[src/rtl/daq_hnode_rd_sched_if.sv]
// Trigger, configuration, node-array and output-stream signals of the header-node read scheduler.
// slave is the scheduler's view; master is the view of the logic driving it.
interface daq_hnode_rd_sched_if #(
    parameter int CELLS  = 4,
    parameter int DATA_W = 32,
    parameter int BCID_W = 12,
    parameter int WIN_W  = 8
);
    logic                    trig_valid_i;
    logic [BCID_W-1:0]       trig_bcid_i;
    logic                    trig_ready_o;
    logic [WIN_W-1:0]        cfg_win_width_i;
    logic [CELLS-1:0]        cfg_mask_i;
    logic                    err_clr_i;
    logic [CELLS-1:0]        node_en_o;
    logic [CELLS-1:0]        node_ready_i;
    logic [CELLS*DATA_W-1:0] node_data_i;
    logic [CELLS-1:0]        node_rd_strb_o;
    logic                    out_valid_o;
    logic                    out_ready_i;
    logic [DATA_W-1:0]       out_data_o;
    logic [3:0]              out_sel_o;
    logic [BCID_W-1:0]       out_bcid_o;
    logic                    out_last_o;
    logic                    busy_o;
    logic [CELLS-1:0]        timeout_err_o;

    modport slave (
        input  trig_valid_i, trig_bcid_i, cfg_win_width_i, cfg_mask_i, err_clr_i,
               node_ready_i, node_data_i, out_ready_i,
        output trig_ready_o, node_en_o, node_rd_strb_o, out_valid_o, out_data_o,
               out_sel_o, out_bcid_o, out_last_o, busy_o, timeout_err_o
    );

    modport master (
        output trig_valid_i, trig_bcid_i, cfg_win_width_i, cfg_mask_i, err_clr_i,
               node_ready_i, node_data_i, out_ready_i,
        input  trig_ready_o, node_en_o, node_rd_strb_o, out_valid_o, out_data_o,
               out_sel_o, out_bcid_o, out_last_o, busy_o, timeout_err_o
    );
endinterface

[src/rtl/daq_hnode_rd_sched.sv]
// Event scheduler for a row of header nodes: opens the window on unmasked nodes, then drains one word per cell in order.
// Latency: node_en_o rises the cycle after trigger accept; output word is combinational from node_ready_i while draining.
// Backpressure: out_ready_i low holds the current cell (valid/data stable, no strobe, timeout paused).
module daq_hnode_rd_sched #(
    parameter int CELLS   = 4,
    parameter int DATA_W  = 32,
    parameter int BCID_W  = 12,
    parameter int WIN_W   = 8,
    parameter int TIMEOUT = 64
) (
    input  logic                clk320,
    input  logic                rst_n,
    daq_hnode_rd_sched_if.slave bus
);
    localparam int TO_W = (TIMEOUT > 1) ? $clog2(TIMEOUT) : 1;

    typedef enum logic [1:0] {S_IDLE, S_OPEN, S_DRAIN} state_t;

    state_t            r_state, w_state_nxt;
    logic [CELLS-1:0]  r_mask, w_mask_nxt;
    logic [CELLS-1:0]  r_en, w_en_nxt;
    logic [CELLS-1:0]  r_err, w_err_set;
    logic [BCID_W-1:0] r_bcid, w_bcid_nxt;
    logic [WIN_W-1:0]  r_win_cnt, w_win_cnt_nxt;
    logic [TO_W-1:0]   r_to_cnt, w_to_cnt_nxt;
    logic [3:0]        r_ptr, w_ptr_nxt;
    logic [3:0]        w_first, w_next;
    logic              w_has_next;
    logic [CELLS-1:0]  w_cur_oh;
    logic              w_rdy;
    logic [DATA_W-1:0] w_dat;
    logic              w_in_drain, w_vld, w_hs, w_to_hit, w_trig_rdy;

    // Cell scans over the frozen mask: lowest unmasked cell and next unmasked cell above ptr.
    always_comb begin
        w_first    = '0;
        w_next     = '0;
        w_has_next = 1'b0;
        w_rdy      = 1'b0;
        w_dat      = '0;
        w_cur_oh   = '0;
        for (int k = CELLS - 1; k >= 0; k--) begin
            if (!r_mask[k]) begin
                w_first = 4'(k);
                if (4'(k) > r_ptr) begin
                    w_next     = 4'(k);
                    w_has_next = 1'b1;
                end
            end
        end
        for (int k = 0; k < CELLS; k++) begin
            if (r_ptr == 4'(k)) begin
                w_rdy       = bus.node_ready_i[k];
                w_dat       = bus.node_data_i[k*DATA_W +: DATA_W];
                w_cur_oh[k] = 1'b1;
            end
        end
    end

    assign w_in_drain = (r_state == S_DRAIN);
    assign w_vld      = w_in_drain & w_rdy;
    assign w_hs       = w_vld & bus.out_ready_i;
    assign w_to_hit   = w_in_drain & ~w_rdy & (r_to_cnt == TO_W'(TIMEOUT - 1));

    always_comb begin
        w_state_nxt   = r_state;
        w_mask_nxt    = r_mask;
        w_en_nxt      = r_en;
        w_bcid_nxt    = r_bcid;
        w_win_cnt_nxt = r_win_cnt;
        w_to_cnt_nxt  = r_to_cnt;
        w_ptr_nxt     = r_ptr;
        w_err_set     = '0;
        w_trig_rdy    = 1'b0;
        case (r_state)
            S_IDLE: begin
                w_trig_rdy = 1'b1;
                if (bus.trig_valid_i) begin
                    w_bcid_nxt = bus.trig_bcid_i;
                    w_mask_nxt = bus.cfg_mask_i;
                    if (!(&bus.cfg_mask_i)) begin
                        w_state_nxt   = S_OPEN;
                        w_win_cnt_nxt = '0;
                        w_en_nxt      = ~bus.cfg_mask_i;
                    end
                end
            end
            S_OPEN: begin
                if (r_win_cnt >= bus.cfg_win_width_i) begin
                    w_state_nxt  = S_DRAIN;
                    w_en_nxt     = '0;
                    w_ptr_nxt    = w_first;
                    w_to_cnt_nxt = '0;
                end else begin
                    w_win_cnt_nxt = r_win_cnt + WIN_W'(1);
                end
            end
            S_DRAIN: begin
                if (w_hs || w_to_hit) begin
                    w_to_cnt_nxt = '0;
                    if (w_to_hit) w_err_set = w_cur_oh;
                    if (w_has_next) w_ptr_nxt = w_next;
                    else            w_state_nxt = S_IDLE;
                end else if (!w_rdy) begin
                    // Stalled-by-downstream cycles have w_rdy=1 and so never reach here.
                    w_to_cnt_nxt = r_to_cnt + TO_W'(1);
                end
            end
            default: w_state_nxt = S_IDLE;
        endcase
    end

    always_ff @(posedge clk320 or negedge rst_n) begin
        if (!rst_n) begin
            r_state   <= S_IDLE;
            r_mask    <= '0;
            r_en      <= '0;
            r_err     <= '0;
            r_bcid    <= '0;
            r_win_cnt <= '0;
            r_to_cnt  <= '0;
            r_ptr     <= '0;
        end else begin
            r_state   <= w_state_nxt;
            r_mask    <= w_mask_nxt;
            r_en      <= w_en_nxt;
            r_err     <= (r_err & ~{CELLS{bus.err_clr_i}}) | w_err_set;
            r_bcid    <= w_bcid_nxt;
            r_win_cnt <= w_win_cnt_nxt;
            r_to_cnt  <= w_to_cnt_nxt;
            r_ptr     <= w_ptr_nxt;
        end
    end

    assign bus.trig_ready_o   = w_trig_rdy;
    assign bus.busy_o         = (r_state != S_IDLE);
    assign bus.node_en_o      = r_en;
    assign bus.node_rd_strb_o = w_hs ? w_cur_oh : '0;
    assign bus.out_valid_o    = w_vld;
    assign bus.out_data_o     = w_in_drain ? w_dat : '0;
    assign bus.out_sel_o      = w_in_drain ? r_ptr : 4'd0;
    assign bus.out_bcid_o     = r_bcid;
    assign bus.out_last_o     = w_in_drain & ~w_has_next;
    assign bus.timeout_err_o  = r_err;
endmodule
[src/flat_wrapper.sv]
// flat-port wrapper written by rule: the top's interface ports become plain ports
module daq_hnode_rd_sched_flat 
#(
    parameter int CELLS   = 4,
    parameter int DATA_W  = 32,
    parameter int BCID_W  = 12,
    parameter int WIN_W   = 8,
    parameter int TIMEOUT = 64
)
  (clk320, rst_n, bus_trig_valid_i, bus_trig_bcid_i, bus_cfg_win_width_i, bus_cfg_mask_i, bus_err_clr_i, bus_node_ready_i, bus_node_data_i, bus_out_ready_i, bus_trig_ready_o, bus_node_en_o, bus_node_rd_strb_o, bus_out_valid_o, bus_out_data_o, bus_out_sel_o, bus_out_bcid_o, bus_out_last_o, bus_busy_o, bus_timeout_err_o);
  daq_hnode_rd_sched_if #(.CELLS(CELLS), .DATA_W(DATA_W), .BCID_W(BCID_W), .WIN_W(WIN_W)) bus_i ();
  input  logic clk320;
  input  logic rst_n;
  input wire logic [$bits(bus_i.trig_valid_i)-1:0] bus_trig_valid_i;
  input wire logic [$bits(bus_i.trig_bcid_i)-1:0] bus_trig_bcid_i;
  input wire logic [$bits(bus_i.cfg_win_width_i)-1:0] bus_cfg_win_width_i;
  input wire logic [$bits(bus_i.cfg_mask_i)-1:0] bus_cfg_mask_i;
  input wire logic [$bits(bus_i.err_clr_i)-1:0] bus_err_clr_i;
  input wire logic [$bits(bus_i.node_ready_i)-1:0] bus_node_ready_i;
  input wire logic [$bits(bus_i.node_data_i)-1:0] bus_node_data_i;
  input wire logic [$bits(bus_i.out_ready_i)-1:0] bus_out_ready_i;
  output wire logic [$bits(bus_i.trig_ready_o)-1:0] bus_trig_ready_o;
  output wire logic [$bits(bus_i.node_en_o)-1:0] bus_node_en_o;
  output wire logic [$bits(bus_i.node_rd_strb_o)-1:0] bus_node_rd_strb_o;
  output wire logic [$bits(bus_i.out_valid_o)-1:0] bus_out_valid_o;
  output wire logic [$bits(bus_i.out_data_o)-1:0] bus_out_data_o;
  output wire logic [$bits(bus_i.out_sel_o)-1:0] bus_out_sel_o;
  output wire logic [$bits(bus_i.out_bcid_o)-1:0] bus_out_bcid_o;
  output wire logic [$bits(bus_i.out_last_o)-1:0] bus_out_last_o;
  output wire logic [$bits(bus_i.busy_o)-1:0] bus_busy_o;
  output wire logic [$bits(bus_i.timeout_err_o)-1:0] bus_timeout_err_o;
  assign bus_i.trig_valid_i = bus_trig_valid_i;
  assign bus_i.trig_bcid_i = bus_trig_bcid_i;
  assign bus_i.cfg_win_width_i = bus_cfg_win_width_i;
  assign bus_i.cfg_mask_i = bus_cfg_mask_i;
  assign bus_i.err_clr_i = bus_err_clr_i;
  assign bus_i.node_ready_i = bus_node_ready_i;
  assign bus_i.node_data_i = bus_node_data_i;
  assign bus_i.out_ready_i = bus_out_ready_i;
  assign bus_trig_ready_o = bus_i.trig_ready_o;
  assign bus_node_en_o = bus_i.node_en_o;
  assign bus_node_rd_strb_o = bus_i.node_rd_strb_o;
  assign bus_out_valid_o = bus_i.out_valid_o;
  assign bus_out_data_o = bus_i.out_data_o;
  assign bus_out_sel_o = bus_i.out_sel_o;
  assign bus_out_bcid_o = bus_i.out_bcid_o;
  assign bus_out_last_o = bus_i.out_last_o;
  assign bus_busy_o = bus_i.busy_o;
  assign bus_timeout_err_o = bus_i.timeout_err_o;
  daq_hnode_rd_sched #(.CELLS(CELLS), .DATA_W(DATA_W), .BCID_W(BCID_W), .WIN_W(WIN_W), .TIMEOUT(TIMEOUT)) u_core (.clk320(clk320), .rst_n(rst_n), .bus(bus_i));
endmodule
[config.mk]
export PLATFORM = asap7
export DESIGN_NAME = daq_hnode_rd_sched_flat
export DESIGN_NICKNAME = d
export VERILOG_FILES = /design/src/rtl/daq_hnode_rd_sched_if.sv /design/src/rtl/daq_hnode_rd_sched.sv /design/src/flat_wrapper.sv
export SDC_FILE = /design/constraint.sdc
export NUM_CORES = 1
export LEC_CHECK = 0
export BUFFER_PORTS_ARGS = -buffer_cell BUFx2_ASAP7_75t_R
export CORE_MARGIN = 0.75
export CORE_UTILIZATION = 52
export CORNER = WC
export DETAILED_ROUTE_END_ITERATION = 8
export PLACE_DENSITY = 0.89
export SYNTH_ARGS = -nofsm -noshare
export SYNTH_HDL_FRONTEND = slang
export SYNTH_SLANG_ARGS = --single-unit
[constraint.sdc]
# times in ps, capacitances in fF
create_clock -name clk320 -period 830 [get_ports clk320]
set_input_delay 83 -clock clk320 [delete_from_list [all_inputs] [get_ports clk320]]
set_output_delay 83 -clock clk320 [all_outputs]
set_load 10 [all_outputs]
== Word level (Yosys, flattened, before mapping) ==
Cells that the tools add are included.
Widths: inputs -> output; s select.
Storage, ports and cells
  flip-flop bits (word level): 44
  latch bits: 0
  RAM bits: 0
  bits in read-only memories: 0
  output and inout bits: 64
  logic and storage cells: 109
  memories: 0
Operators by class
  add/subtract/negate cells: 2
  $mul: 0
  divide/modulo/power cells: 0
  $lt $le $gt $ge: 4
  equal/unequal tests: 14
  shift operators: 0
  multiplexer cells: 57
  bitwise operators: 11
  reduce and logical (&&, ||, !) cells: 13
Operators by type and width (number)
  $mux 32: 5
  $mux 4: 19
  $mux 8: 3
  $mux 6: 3
  $pmux 4 s2: 2
  $pmux 8 s2: 1
  $reduce_and 4->1: 4
  $mux 1: 15
  $mux 2: 7
  $pmux 6 s2: 1
  $ne 2x2->1 const B: 5
  $add 8x1->8 const B: 1
  $eq 4x2->1 const B: 2
  $ge 8x8->1: 1
  $gt 2x4->1 const A: 2
  $not 4->4: 2
  $add 6x1->6 const B: 1
  $eq 6x6->1 const B: 1
  $pmux 2 s3: 1
  $reduce_bool 2->1: 3
  $and 1x1->1: 5
  $reduce_and 5->1: 1
  $and 4x4->4: 1
  $eq 4x1->1 const B: 1
  other kinds (12): 14

== Logic depth before layout (Yosys ltp) ==
Gate-level depths: netlist of run 1.
  word-level depth: 12
  gate-level depth with buffers: 8
  gate-level depth less buffers: 7

== Worst setup path before layout of run 1 ==
No wires, ideal clock.
  path type: flip-flop to output port
  start point: register u_core.r_ptr[1]
  end point: output port bus_node_rd_strb_o[0]
  arrival: 431.7 ps
  required time: 747.0 ps
  slack: 315.3 ps
  cell stages (with the launch flop): 6
  path buffers: 1
  cells stage by stage: DFFASRHQNx1 -> INVx1 -> AO211x2 -> AND3x1 -> BUFx2 -> AND4x1
On the way
  longest elaborated chain between the ends: 8
  elaborated cells on any way between the ends: 12
Ends and longest elaborated chain
  from (decl): line daq_hnode_rd_sched.sv:26  | logic [3:0] r_ptr, w_ptr_nxt;
  from (signal assigned): line daq_hnode_rd_sched.sv:131  | r_ptr <= w_ptr_nxt;
  $logic_not 4->1: line daq_hnode_rd_sched.sv:52  | if (r_ptr == 4'(k)) begin
  $mux 1 (3 in a row): line daq_hnode_rd_sched.sv:52
  $mux 1 *: line daq_hnode_rd_sched.sv:52
  $and 1x1->1 *: line daq_hnode_rd_sched.sv:61  | assign w_vld = w_in_drain & w_rdy;
  via bus_out_valid_o: line flat_wrapper.sv:25  | output wire logic [$bits(bus_i.out_valid_o)-1:0] bus_out_valid_o;
  $and 1x1->1 *: line daq_hnode_rd_sched.sv:62  | assign w_hs = w_vld & bus.out_ready_i;
  $mux 4 *: line daq_hnode_rd_sched.sv:138  | assign bus.node_rd_strb_o = w_hs ? w_cur_oh : '0;
  to (decl): line flat_wrapper.sv:24  | output wire logic [$bits(bus_i.node_rd_strb_o)-1:0] bus_node_rd_strb_o;
The timed path passes the listed nets; every way through them passes the cells marked *.

== Final worst setup path of run 1 ==
  start point: register u_core.r_ptr[1]
  end point: output port bus_out_data_o[14]
On the way
  longest elaborated chain between the ends: 6
  elaborated cells on any way between the ends: 9
Ends and longest elaborated chain
  $logic_not 4->1: line daq_hnode_rd_sched.sv:52
  $mux 32 (3 in a row): line daq_hnode_rd_sched.sv:52
  $mux 32 *: line daq_hnode_rd_sched.sv:52
  $mux 32 *: line daq_hnode_rd_sched.sv:140  | assign bus.out_data_o = w_in_drain ? w_dat : '0;
  to (decl): line flat_wrapper.sv:26  | output wire logic [$bits(bus_i.out_data_o)-1:0] bus_out_data_o;
Mark *: on every way between the ends. The rest lies on a longest branch, timed or not.

==> results.md, run 1 <==
Outcome:
- The run finished with clean final reports.

Route:
- The via-per-instance ratio is 6.87.
- The detailed-router iteration count before antenna repair is 3.
- The detailed router placed 5419 vias in this run.
- After the first detailed-routing iteration, the DRC count stood at slightly above 80.
- The total wirelength of the detailed-routed design is between 1500 and 2000 um.
- The routed wirelength normalized by instance count is just under 2 um.
- The post-route DRC violation count is 0.
- The residual antenna-violating net count after detailed routing is 0.

Timing:
- The final-report hold violation count is 0.
- The final critical path takes up 81.4% of the cycle.
- Hold timing on the final database bottoms out at a slack of just over 9 ps.
- In the final timing run, aggregate negative setup slack is 0 ps.
- Setup violations remaining at the end of the flow were counted as 0.
- The final max-slew violation count is 0.
- The slew of the pin with the lowest slew margin is roughly 230 ps.
- The final period demand of the worst path is 675 ps.
- Setup repair after global routing left no endpoint under its margin.
- The worst clock skew is around 7.6 ps.
- In this run the tightest slew margin relative to its limit is roughly 28%.
- Based on the critical path, the design can be clocked at up to roughly 1500 MHz.

Setup path:
- The setup slack of the worst register-to-register path is around 280 ps.
- The slowest stage of the critical path belongs to the cell OR2x2_ASAP7_75t_R.
- The critical path contains buffers and inverters numbering 2 combined.
- The delay of the slowest cell on the worst path is ~110 ps.
- The family of cells with the greatest summed delay on the critical path is buffers and inverters.
- For the worst flop-to-flop path, the logic depth is 6.
- The startpoint of the lowest-slack register-to-register path is u_core.r_ptr[1].
- The required time of the critical path is roughly 750 ps.
- The critical path's most frequent cell is OA21x2_ASAP7_75t_R.
- The startpoint type of the worst setup path is a flip-flop.
- The total stage count of the critical path is 6.
- The critical path is of the reg -> out type.
- Of all nets on the critical path, the largest fanout is 56.
- The end of the worst register-to-register path is u_core.r_ptr[1].
- Data on the critical path arrives at its endpoint at about 600 ps.
- STA classifies the critical path endpoint as an output pin.
- The signal on the critical path passes through BUFx3 -> OR2x2 -> OA21x2 -> OA21x2 -> OA21x2 -> BUFx2.

Clock tree:
- TritonCTS built the clock tree.
- The clock network latency to the later pin of the worst-skew pair is a little under 80 ps.
- The post-cts gate resize count is 0.
- The register clock-pin slew on the reported worst setup and hold paths is 58 ps.
- The root cell of the clock tree is BUFx2_ASAP7_75t_R.
- The clock tree synthesis step divided the H-tree into 2 levels.
- The total CTS buffers is 5.
- The maximum root-to-sink buffer count is 2.
- Clock tree synthesis found a total of 42 sinks.

Layout:
- The synthesis-to-layout area growth is 31.4%.
- The final standard cell utilization of the core is about 69%.
- The register area is 15.9 um2.
- 0 antenna diodes ended up in the layout.
- In the layout the commonest cells are BUFx2_ASAP7_75t_R (233), AO21x1_ASAP7_75t_R (76), OA21x2_ASAP7_75t_R (75), AND2x2_ASAP7_75t_R (68), INVx1_ASAP7_75t_R (45).
- In the final layout, the multi-input gates occupy approximately 34 um2.
- The library cell used most frequently in the layout, excluding fill and tap cells, is BUFx2_ASAP7_75t_R.
- The post-route netlist has 60.7% of its cells at a drive strength greater than 1.
- The net count of the finished layout is 873.
- After filler insertion, the fill cell instance count of the layout stands at 543.

Worst hold path:
- The worst hold path begins at bus_cfg_mask_i[0].
- In this run the worst hold path is classified as in -> reg.
- The hold path depth is 2.
- The worst hold path terminates at u_core.bus.node_en_o[0].

Pwr:
- The worst ir drop on vdd is just over 2000 uV.
- In this run the static leakage power is about 900 nW.
- Dividing total power by cell area gives a power density of 4780 nW/um2.
- The total power is 0.351 mW.

Floorplanning:
- The number of core rows is 38.
- The die is approximately 12 um wide.
- The floorplan step defined a core boundary enclosing about 110 um2.
- The starting density of the core is 52.8%.
- In this run the vertical extent of the chip is 11.9 um.
- The die covers approximately 140 um2.
- The count of pins on the block boundary is 225.

Logic synthesis:
- Counting flops and latches in the post-synthesis netlist gives 42.
- The share of synthesized cell area in and, or, nand and nor gates is approximately a quarter.
- The netlist area before placement is 55.9 um2.
- The count of synthesis-stage warnings from yosys is 1.
- The count of cell types in the netlist is 38.
- The complex-gate fraction of the synthesized area is a little over a third.
- The number of instances in the synthesized netlist is about 500.
- The dominant register cell in the synthesized netlist is DFFASRHQNx1_ASAP7_75t_R.
- Each instance of the synthesized netlist takes up on average ~0.11 um2.
- Summing the areas of all xor and xnor instances in the mapped netlist gives 1.43% of the synthesized area.
- Summing the areas of all fa, ha and maj instances in the mapped netlist gives less than 1% of the synthesized area.
- The dominant combinational cell family by area after synthesis is compound AO/OA/AOI/OAI gates.
- The sequential cell area fraction in the yosys report is ~28%.
- After synthesis, the share of flip-flops with an asynchronous set or reset is 100%.

Place:
- The congestion estimate from routability-driven global placement came to roughly 0.57.
- The number of input and output port buffers inserted is roughly 220.
- The post-detailed-placement half-perimeter wirelength is 1250 um.

Global routing:
- The via count of the first global-routing pass was between 5000 and 6000.
- The first global-routing pass estimated around 2400 um of wire.
- The total congestion overflow after global routing is 0.
- The overall fraction of global-route tracks in use is a little over an eighth.
- Entering global routing, the biggest net connects 57 pins.

Job:
- The tool flagged a number of max-cap violations equal to 0.
==> layer usage <==
layer	routed length, um	up-vias	GRT usage (%)	share of wire, %
M1	-	2043	-	-
M2	450	2791	26.6	29
M3	767	478	28.7	49
M4	267	107	4.25	17
M5	71	0	3.56	4.6
M6	0	0	0	0
M7	0	-	0	0
==> Yosys cell counts (3+ instances only) <==
cell | n | area (um2)
DFFASRHQNx1_ASAP7_75t_R | 42 | 15.9
OAI21x1_ASAP7_75t_R | 3 | 0.350
OA21x2_ASAP7_75t_R | 75 | 7.65
AO22x1_ASAP7_75t_R | 3 | 0.394
BUFx3_ASAP7_75t_R | 4 | 0.350
INVx1_ASAP7_75t_R | 47 | 2.06
AND3x1_ASAP7_75t_R | 13 | 1.14
OR3x1_ASAP7_75t_R | 5 | 0.437
AND2x2_ASAP7_75t_R | 68 | 5.95
NOR2x1_ASAP7_75t_R | 11 | 0.962
OAI22x1_ASAP7_75t_R | 4 | 0.583
OR2x2_ASAP7_75t_R | 19 | 1.66
BUFx2_ASAP7_75t_R | 44 | 3.21
NAND2x1_ASAP7_75t_R | 12 | 1.05
AND4x1_ASAP7_75t_R | 8 | 0.816
OA22x2_ASAP7_75t_R | 3 | 0.437
AO32x1_ASAP7_75t_R | 4 | 0.467
XOR2x2_ASAP7_75t_R | 4 | 0.642
AO21x1_ASAP7_75t_R | 76 | 6.65
OA211x2_ASAP7_75t_R | 16 | 1.87
==> worst max-delay path by stage <==
stage / from / end / slack, ps
2_1_floorplan: u_core.r_ptr[1] / bus_node_rd_strb_o[0] / 315
3_3_place_gp: u_core.r_ptr[1] / bus_out_data_o[16] / 267
3_5_place_dp: u_core.r_ptr[1] / bus_out_data_o[14] / 265
4_1_cts: u_core.r_ptr[1] / bus_out_data_o[14] / 167
5_1_grt: u_core.r_ptr[1] / bus_out_data_o[3] / 138
6_report: u_core.r_ptr[1] / bus_out_data_o[14] / 155
==> kinds of logic (layout without fill, tap and decap cells) <==
group | after synthesis | after routing
xor gates and xnor gates | 5 | 5
other | 2 | 44
buffers and inverters | 100 | 285
AOI/OAI and AO/OA | 191 | 191
adders and majority gates | 2 | 2
and+or+nand+nor | 144 | 144
DFF | 42 | 42
==> where the power goes <==
| part | internal, mW | total (mW) | leakage [nW] | switching (mW) |
|---|---|---|---|---|
| Combinational | 0.101 | 0.245 | 819 | 0.143 |
| Clock | 0.0129 | 0.0274 | 13.2 | 0.0146 |
| Sequential | 0.0633 | 0.0781 | 90.6 | 0.0147 |
| Total | 0.178 | 0.351 | 923 | 0.172 |
==> metrics by stage <==
stage | instance area [um2] | cells | setup slack [ps]
after CTS | 73.5 | 789 | 167
after floorplan | 57.7 | 528 | 315
after detailed placement | 72.6 | 780 | 265
final | 73.5 | 789 | 155
after global placement | 72.6 | 780 | 267
after global routing | 73.5 | 789 | 138
==> cell type report <==
cell class	count	area share [%]
multi-input cells	342	45.9
clock buffers	8	1.11
repair buffers	228	22.6
flip-flops and latches	42	21.7
tie cells	44	2.62
inverters	49	3.02
well taps	76	3.02
==> registers in the layout, indices dropped and copies added (netlist names) <==
register / flops
u_core.bus.out_bcid_o: 12
u_core.r_win_cnt: 8
u_core.r_to_cnt: 6
u_core.bus.node_en_o: 4
u_core.bus.timeout_err_o: 4
u_core.r_mask: 4
u_core.r_ptr: 2
u_core.r_state: 2
==> repair_timing <==
| action | 4_1_cts | 5_1_grt |
|---|---|---|
| hold buffers | 1 | 0 |
| endpoints found under the hold margin | 11 | 0 |
| setup buffers | 0 | 0 |
Power figures use the tool's default switching activity.
==> run 2, diff against run 1 <==
Settings changed: CORE_UTILIZATION 52 to 48, PLACE_DENSITY 0.89 to 0.83.
Clock period 830 ps to 690 ps, I/O delays scaled along.
==> run 2 against run 1 <==
  * Register-to-register slack worse by 130 ps
  * Total power is 20% higher
  * Largest cell class unchanged
  * Sequential power is 21% higher
  * Largest power group unchanged
  * Cell area is 0.79% higher
  * Routed wire length is 0.64% higher
  * Critical path type unchanged
  * Via count is 0.37% higher
==> results.md, run 2 (same netlist as run 1, synthesis figures left out) <==
Layout:
- The register with the most flip-flops in the layout has 12 of them.
- The number of diodes is 0.
- The library cells used most frequently in the layout, excluding fill and tap cells, are BUFx2_ASAP7_75t_R (232), AO21x1_ASAP7_75t_R (76), OA21x2_ASAP7_75t_R (75), AND2x2_ASAP7_75t_R (68), INVx1_ASAP7_75t_R (45).
- The share of post-route cells with drive strength above 1 is 61.1%.
- With fillers left out, the area of the finished cells amounts to about 74 um2.
- Fill cells in the final layout number 620.
- The synthesis-to-layout area growth is 32.5%.
- The most common cell after layout, fill and taps aside is BUFx2_ASAP7_75t_R.
- The post-route non-filler standard cell count is between 700 and 800.
- The net total in the final layout is 879.

Route:
- After detailed routing, the wire length on M2 is between 500 and 600 um.
- The routed wirelength normalized by instance count is slightly below 2 um.
- In this run the remaining antenna-violating nets after routing total 0.
- For this run, the detailed router's first-pass iteration total came to 4.
- After the first detailed-routing iteration, the DRC count stood at 52.
- Detailed routing placed a total of 753 um of wire on M3.
- Dividing the detail-routed via count by the number of cells gives 6.82.
- Summed over all layers, the routed wires come to about 1600 um.
- The post-route DRC violation count is 0.
- Detailed routing placed a total of roughly 230 um of wire on M4.
- Summing over every cut layer, the via total after detailed routing is between 5000 and 6000.

Pwr:
- IR analysis of the VDD net gives a maximum drop of 2540 uV.
- Power spread over the standard cell area amounts to 5700 nW/um2.
- The leakage power total is slightly above 900 nW.

Place:
- The wire-length estimate of the detail-placed layout is 1240 um.
- OpenSTA, run right after detailed placement, puts the worst setup slack at 136 ps.
- During placement, the flow inserted port buffers numbering around 220.
- The final weighted congestion in routability-driven placement is 0.584.
- Once placement finished, the instance area stood at just over 70 um2.
- The total placed cells including tap cells is ~800.

Timing:
- The final max-slew violation count came to 0.
- Between clock sinks in the finished design, the worst skew comes to ~4.8 ps.
- The final-report hold violation count is 0.
- The minimum setup slack in the final design is 38.2 ps.
- Setup repair after global routing left no endpoint under its margin.
- Derived from the worst setup path, the maximum achievable clock frequency is around 1500 MHz.
- The slew of the pin with the lowest slew margin is 237 ps.
- The max-slew headroom at the worst pin is a little over a quarter.
- The accumulated negative setup slack is 0 ps.
- The final period demand of the worst path is roughly 650 ps.
- Of the available clock period, the critical path in the final layout requires about 94%.
- Setup violations remaining at the end of the flow were counted as 0.

Worst hold path:
- The worst hold path passes through 2 cells.
- The terminating pin of the worst hold path is u_core.bus.out_bcid_o[10].
- The launch instance of the worst min-delay path is bus_trig_bcid_i[10].
- The class of the tightest hold or removal check is in -> reg.

Outcome:
- The run finished with clean final reports.

Setup path:
- The startpoint of the lowest-slack register-to-register path is u_core.r_ptr[1].
- The end of the worst register-to-register path is u_core.r_ptr[1].
- The critical path class is reg -> out.
- The highest fanout seen on the critical path is between 50 and 60.
- The startpoint type of the worst setup path is a flip-flop.
- The endpoint class of the critical path is an output pin.
- The signal arrival time at the worst endpoint is slightly below 600 ps.
- The setup check on the worst reg-to-reg path leaves a slack of around 160 ps.
- The depth of the worst register-to-register path is 7.
- The required time of the critical path is roughly 620 ps.

Floorplanning:
- The initial utilization of the core area, before any placement, comes to around 49%.
- Row generation in the floorplan step produced 39 rows.
- In this run the count of I/O pins placed on the die edge is 225.
- The die covers 151 um2.
- The die is roughly 12 um tall.
- The area of the core is 113 um2.
- From left edge to right edge, the die measures ~12 um.

Clock tree:
- The clock tree from TritonCTS is done.
- For this design, the sink count on the clock tree is 42.
- The root cell of the clock tree is BUFx4_ASAP7_75t_R.
- The register clock-pin slew on the reported worst setup and hold paths is ~38 ps.
- The clock network latency to the later pin of the worst-skew pair is 83 ps.
- The clock passes through at most 2 buffers.
- In this run, CTS created clock tree buffers numbering 5.
- In this run the number of H-tree levels came out at 2.

Global routing:
- The via count of the first global-routing pass came to 5055.
- For this run, the total global-route usage over all layers was measured as 12.2%.
- The wire length of the first global-routing pass is about 2400 um.
- The largest net degree at the start of global routing is between 50 and 60.
- After global routing the overflow that remains totals 0.

Job:
- The number of max-capacitance violations reported is 0.
-- run 2: cell count changes in the layout (fill, tap and decap cells not counted), sizes merged --
| cell | change |
|---|---|
| BUF | +4 |
| INV | +2 |
-- run 2: final cells by class --
class                      count  area, um2  area share, %
clock buffer                   6      0.685          0.926
clock inverter                 2      0.146          0.197
inverter                      49       2.22           2.99
multi-input combinational    342       33.7           45.5
sequential                    42       15.9           21.5
tap                           78       2.27           3.07
tie                           44       1.92           2.60
timing repair buffer         234       17.1           23.2
-- run 2: worst max-delay path by stage --
stage	start	endpoint	depth (start not counted)
6_report	u_core.r_ptr[1]	bus_out_data_o[5]	6
5_1_grt	u_core.r_ptr[1]	bus_out_data_o[4]	6
4_1_cts	u_core.r_ptr[1]	bus_out_data_o[5]	6
3_5_place_dp	u_core.r_ptr[1]	bus_out_data_o[5]	6
3_3_place_gp	u_core.r_ptr[1]	bus_out_data_o[5]	6
2_1_floorplan	u_core.r_ptr[1]	bus_node_rd_strb_o[0]	5
-- run 2: routing by layer --
| layer | vias to the layer above | global-route usage, % |
|---|---|---|
| M5 | 2 | 3.91 |
| M3 | 453 | 25.4 |
| M2 | 2829 | 25.9 |
| M4 | 100 | 4.31 |
| M7 | - | 0 |
| M6 | 0 | 0 |
| M1 | 2055 | - |
-- run 2: critical path, stage by stage (launching register included) --
cell	delay [ps]
DFFASRHQNx1_ASAP7_75t_R	98
BUFx3_ASAP7_75t_R	98
OR2x2_ASAP7_75t_R	111
OA21x2_ASAP7_75t_R	56
OA21x2_ASAP7_75t_R	32
OA21x2_ASAP7_75t_R	33
BUFx2_ASAP7_75t_R	60
-- run 2: report_power, final --
group	internal (mW)	total, mW	leakage, nW	switching, mW
sequential	0.0763	0.0947	90.6	0.0183
combinational	0.123	0.293	827	0.170
clock	0.0150	0.0343	13.7	0.0192
-- run 2: through the flow --
stage          util, %  power (mW)  hold slack, ps
2_1_floorplan        -       0.347            40.8
3_3_place_gp      64.2       0.384            72.9
3_5_place_dp      64.2       0.387            74.5
4_1_cts           65.4       0.422            12.7
5_1_grt           65.4       0.438            10.1
6_report          65.4       0.422            15.3
-- run 2: timing repair --
| action | CTS | global route |
|---|---|---|
| setup buffers | 0 | 0 |
| gates resized for setup | 0 | 0 |
| hold endpoints to repair | 12 | 0 |
| hold buffers | 7 | 0 |
| endpoints found under the setup margin | 0 | 0 |
==> run 3, diff against run 2 <==
Settings changed: CORE_MARGIN 0.75 to unset.
==> run 3 against run 2 <==
  * Die area up 8.3%
  * Clock skew rose by 0.20 ps
  * Critical path depth unchanged
  * Via count shrank 2.6%
  * Total power down 0.82%
==> results.md, run 3 (same netlist as run 1, synthesis figures left out) <==
Setup path:
- Traced cell by cell, the critical path runs through BUFx3 -> AND2x2 -> AO211x2 -> AND3x1 -> AND4x1 -> BUFx2.
- STA puts the critical path data arrival time at 583 ps.
- In this run the critical register-to-register path is launched from u_core.r_ptr[1].
- The delay of the slowest cell on the worst path is slightly below 100 ps.
- For the worst flop-to-flop path, the logic depth is 7.
- In this run the register-to-register setup slack is ~150 ps.
- The cell with the largest stage delay on the worst path is BUFx3_ASAP7_75t_R.
- The critical path is of the reg -> out type.
- The endpoint class of the critical path is an output pin.
- The first element of the critical path is u_core.r_ptr[1].
- The timing endpoint of the critical path is bus_node_rd_strb_o[1].
- The worst setup path is launched from a flip-flop.
- Of all nets on the critical path, the largest fanout is 56.
- For the worst setup path, the data required time is just over 600 ps.
- The endpoint identified for the worst register-to-register timing path is u_core.r_ptr[1].

Clock tree:
- The clock tree from TritonCTS is done.
- The root cell of the clock tree is BUFx4_ASAP7_75t_R.
- The clock network latency to the later pin of the worst-skew pair is approximately 81 ps.
- The maximum root-to-sink buffer count is 2.
- Gates resized during post-CTS repair numbered 0.
- The number of H-tree branching levels is 2.
- After clock tree synthesis, the clock-pin slew on the worst setup and hold paths is 41 ps.
- The total CTS buffers is 5.
- For this design, the sink count on the clock tree is 42.

Route:
- The total wirelength of the detailed-routed design is about 1600 um.
- The pre-antenna-repair detailed-routing pass consisted of 4 iterations.
- The routed wirelength normalized by instance count is around 2.0 um.
- In this run, the number of DRC markers left after iteration 0 of detailed routing was 74.
- The total vias in the final route is about 5300.
- The M4 wirelength from detailed routing is 248 um.
- The post-route DRC violation count is 0.
- The M3 layer wire length in the routed design is around 730 um.
- The detail route stage leaves a number of antenna-violating nets equal to 0.
- The via-per-instance ratio is 6.66.
- The M2 wire length is between 500 and 600 um.

Global routing:
- The largest net degree at the start of global routing is between 50 and 60.
- Global routing used approximately 25% of the available M2 tracks.
- The overall fraction of global-route tracks in use is around 11%.
- After global routing the overflow that remains totals 0.
- Global routing used under 10% of the available M4 tracks.
- For this run, global-route usage on M3 was measured as between 20% and 30%.
- The most used routing layer in global routing is M2.
- The via count of the first global-routing pass came to about 5000.
- The wire length of the first global-routing pass is between 2000 and 2500 um.

Layout:
- The post-route netlist has between 60% and 70% of its cells at a drive strength greater than 1.
- Once layout is complete, the cells apart from fillers number 795.
- The number of antenna diodes in the final layout is 0.
- The synthesis-to-layout area growth is 32.0%.
- After filler insertion, the fill cell instance count of the layout stands at 631.
- At the end of the flow, the number of nets in the layout was ~900.
- Measured on the finished design, the core utilization comes to 65.2%.
- Leaving out fill and tap cells, the most frequent cell in the layout is BUFx2_ASAP7_75t_R.
- The final non-filler cell area is roughly 74 um2.
- Leaving out fill and tap cells, the most frequent cells in the layout are BUFx2_ASAP7_75t_R (230), AO21x1_ASAP7_75t_R (76), OA21x2_ASAP7_75t_R (75), AND2x2_ASAP7_75t_R (68), INVx1_ASAP7_75t_R (45).
- The register with the most flip-flops in the layout has 12 of them.

Timing:
- The final-report hold violation count was 0.
- The part of the cycle the worst path needs is 94.5%.
- After routing, the total negative slack on setup checks comes to 0 ps.
- Setup violations remaining at the end of the flow were counted as 0.
- The slew of the pin with the lowest slew margin is 233 ps.
- Setup repair after global routing left no endpoint under its margin.
- The final max-slew violation count is 0.
- Static timing analysis puts the maximum clock frequency at about 1500 MHz.
- The final hold slack is between 6 and 7 ps.
- The worst clock skew is between 5 and 6 ps.
- The max-slew headroom at the worst pin is 27.2%.
- The minimum setup slack in the final design is 38.2 ps.
- The worst path needs 652 ps of the cycle, external delays included.

Floorplanning:
- The number of core rows is 39.
- The core region is 113 um2.
- The floorplan step set the die height to about 13 um.
- The initial utilization of the core area, before any placement, comes to about half.
- The die extent in x is ~13 um.
- The die outline area is between 150 and 200 um2.
- During I/O placement, the number of pins put on the boundary was roughly 230.

Pwr:
- Summed over all cells, the static leakage comes to approximately 930 nW.
- The worst-case IR drop observed on VDD is 4090 uV.
- The completed layout was analyzed and its total power is ~0.42 mW.
- The ratio of total power to cell area is between 5000 and 6000 nW/um2.

Place:
- Detailed placement ended at an HPWL of approximately 1300 um.
- At the end of routability-driven placement, the weighted congestion stood at ~0.58.
- Before CTS, the worst setup slack after placement is around 140 ps.
- The total placed cells including tap cells is 782.
- The number of input and output port buffers inserted is about 220.
- In this run the cell area measured after placement is 72.6 um2.

Worst hold path:
- In this run the worst hold path is classified as in -> async.

Job:
- The tool flagged a number of max-cap violations equal to 0.

Outcome:
- The flow ran to the end, and the final reports show no timing, DRC or antenna violations.
## run 3: area by class of cell
| cell class | count | area [um2] | share of cell area, % |
|---|---|---|---|
| Tie cell | 44 | 1.92 | 2.61 |
| Timing Repair Buffer | 232 | 16.9 | 23.0 |
| Clock inverter | 3 | 0.248 | 0.336 |
| Multi-Input combinational cell | 342 | 33.7 | 45.7 |
| Sequential cell | 42 | 15.9 | 21.6 |
| Tap cell | 78 | 2.27 | 3.08 |
| Inverter | 49 | 2.22 | 3.00 |
| Clock buffer | 5 | 0.510 | 0.692 |
## run 3: report_power, final
part	switching [mW]	internal [mW]	leakage, nW
logic	0.169	0.122	824
clock network	0.0193	0.0120	12.1
registers	0.0189	0.0763	90.6
## run 3: worst max-delay path: cells and delay by family, from the launching register on
family / cells / cell delay [ps]
simple gates: 3 / 176
compound gates: 1 / 49
flops: 1 / 99
buf+inv: 2 / 161
## run 3: layer usage
metal / share of wire [%] / vias up
M7: 0 / -
M6: 0 / 0
M5: 5.0 / 2
M4: 16 / 94
M3: 46 / 451
M2: 33 / 2697
M1: - / 2051
## run 3: worst min path at each step
stage / start / end / cells past startpoint
2_1_floorplan: rst_n / u_core.bus.node_en_o[0] / 0
3_3_place_gp: rst_n / u_core.bus.out_bcid_o[1] / 1
3_5_place_dp: rst_n / u_core.bus.out_bcid_o[11] / 1
4_1_cts: rst_n / u_core.bus.out_bcid_o[1] / 2
5_1_grt: rst_n / u_core.bus.out_bcid_o[3] / 2
6_report: rst_n / u_core.bus.out_bcid_o[5] / 2
## run 3: what timing repair did
item                      in CTS  in global routing
setup buffers                  0                  0
hold buffers                   5                  0
hold endpoints to repair      16                  0
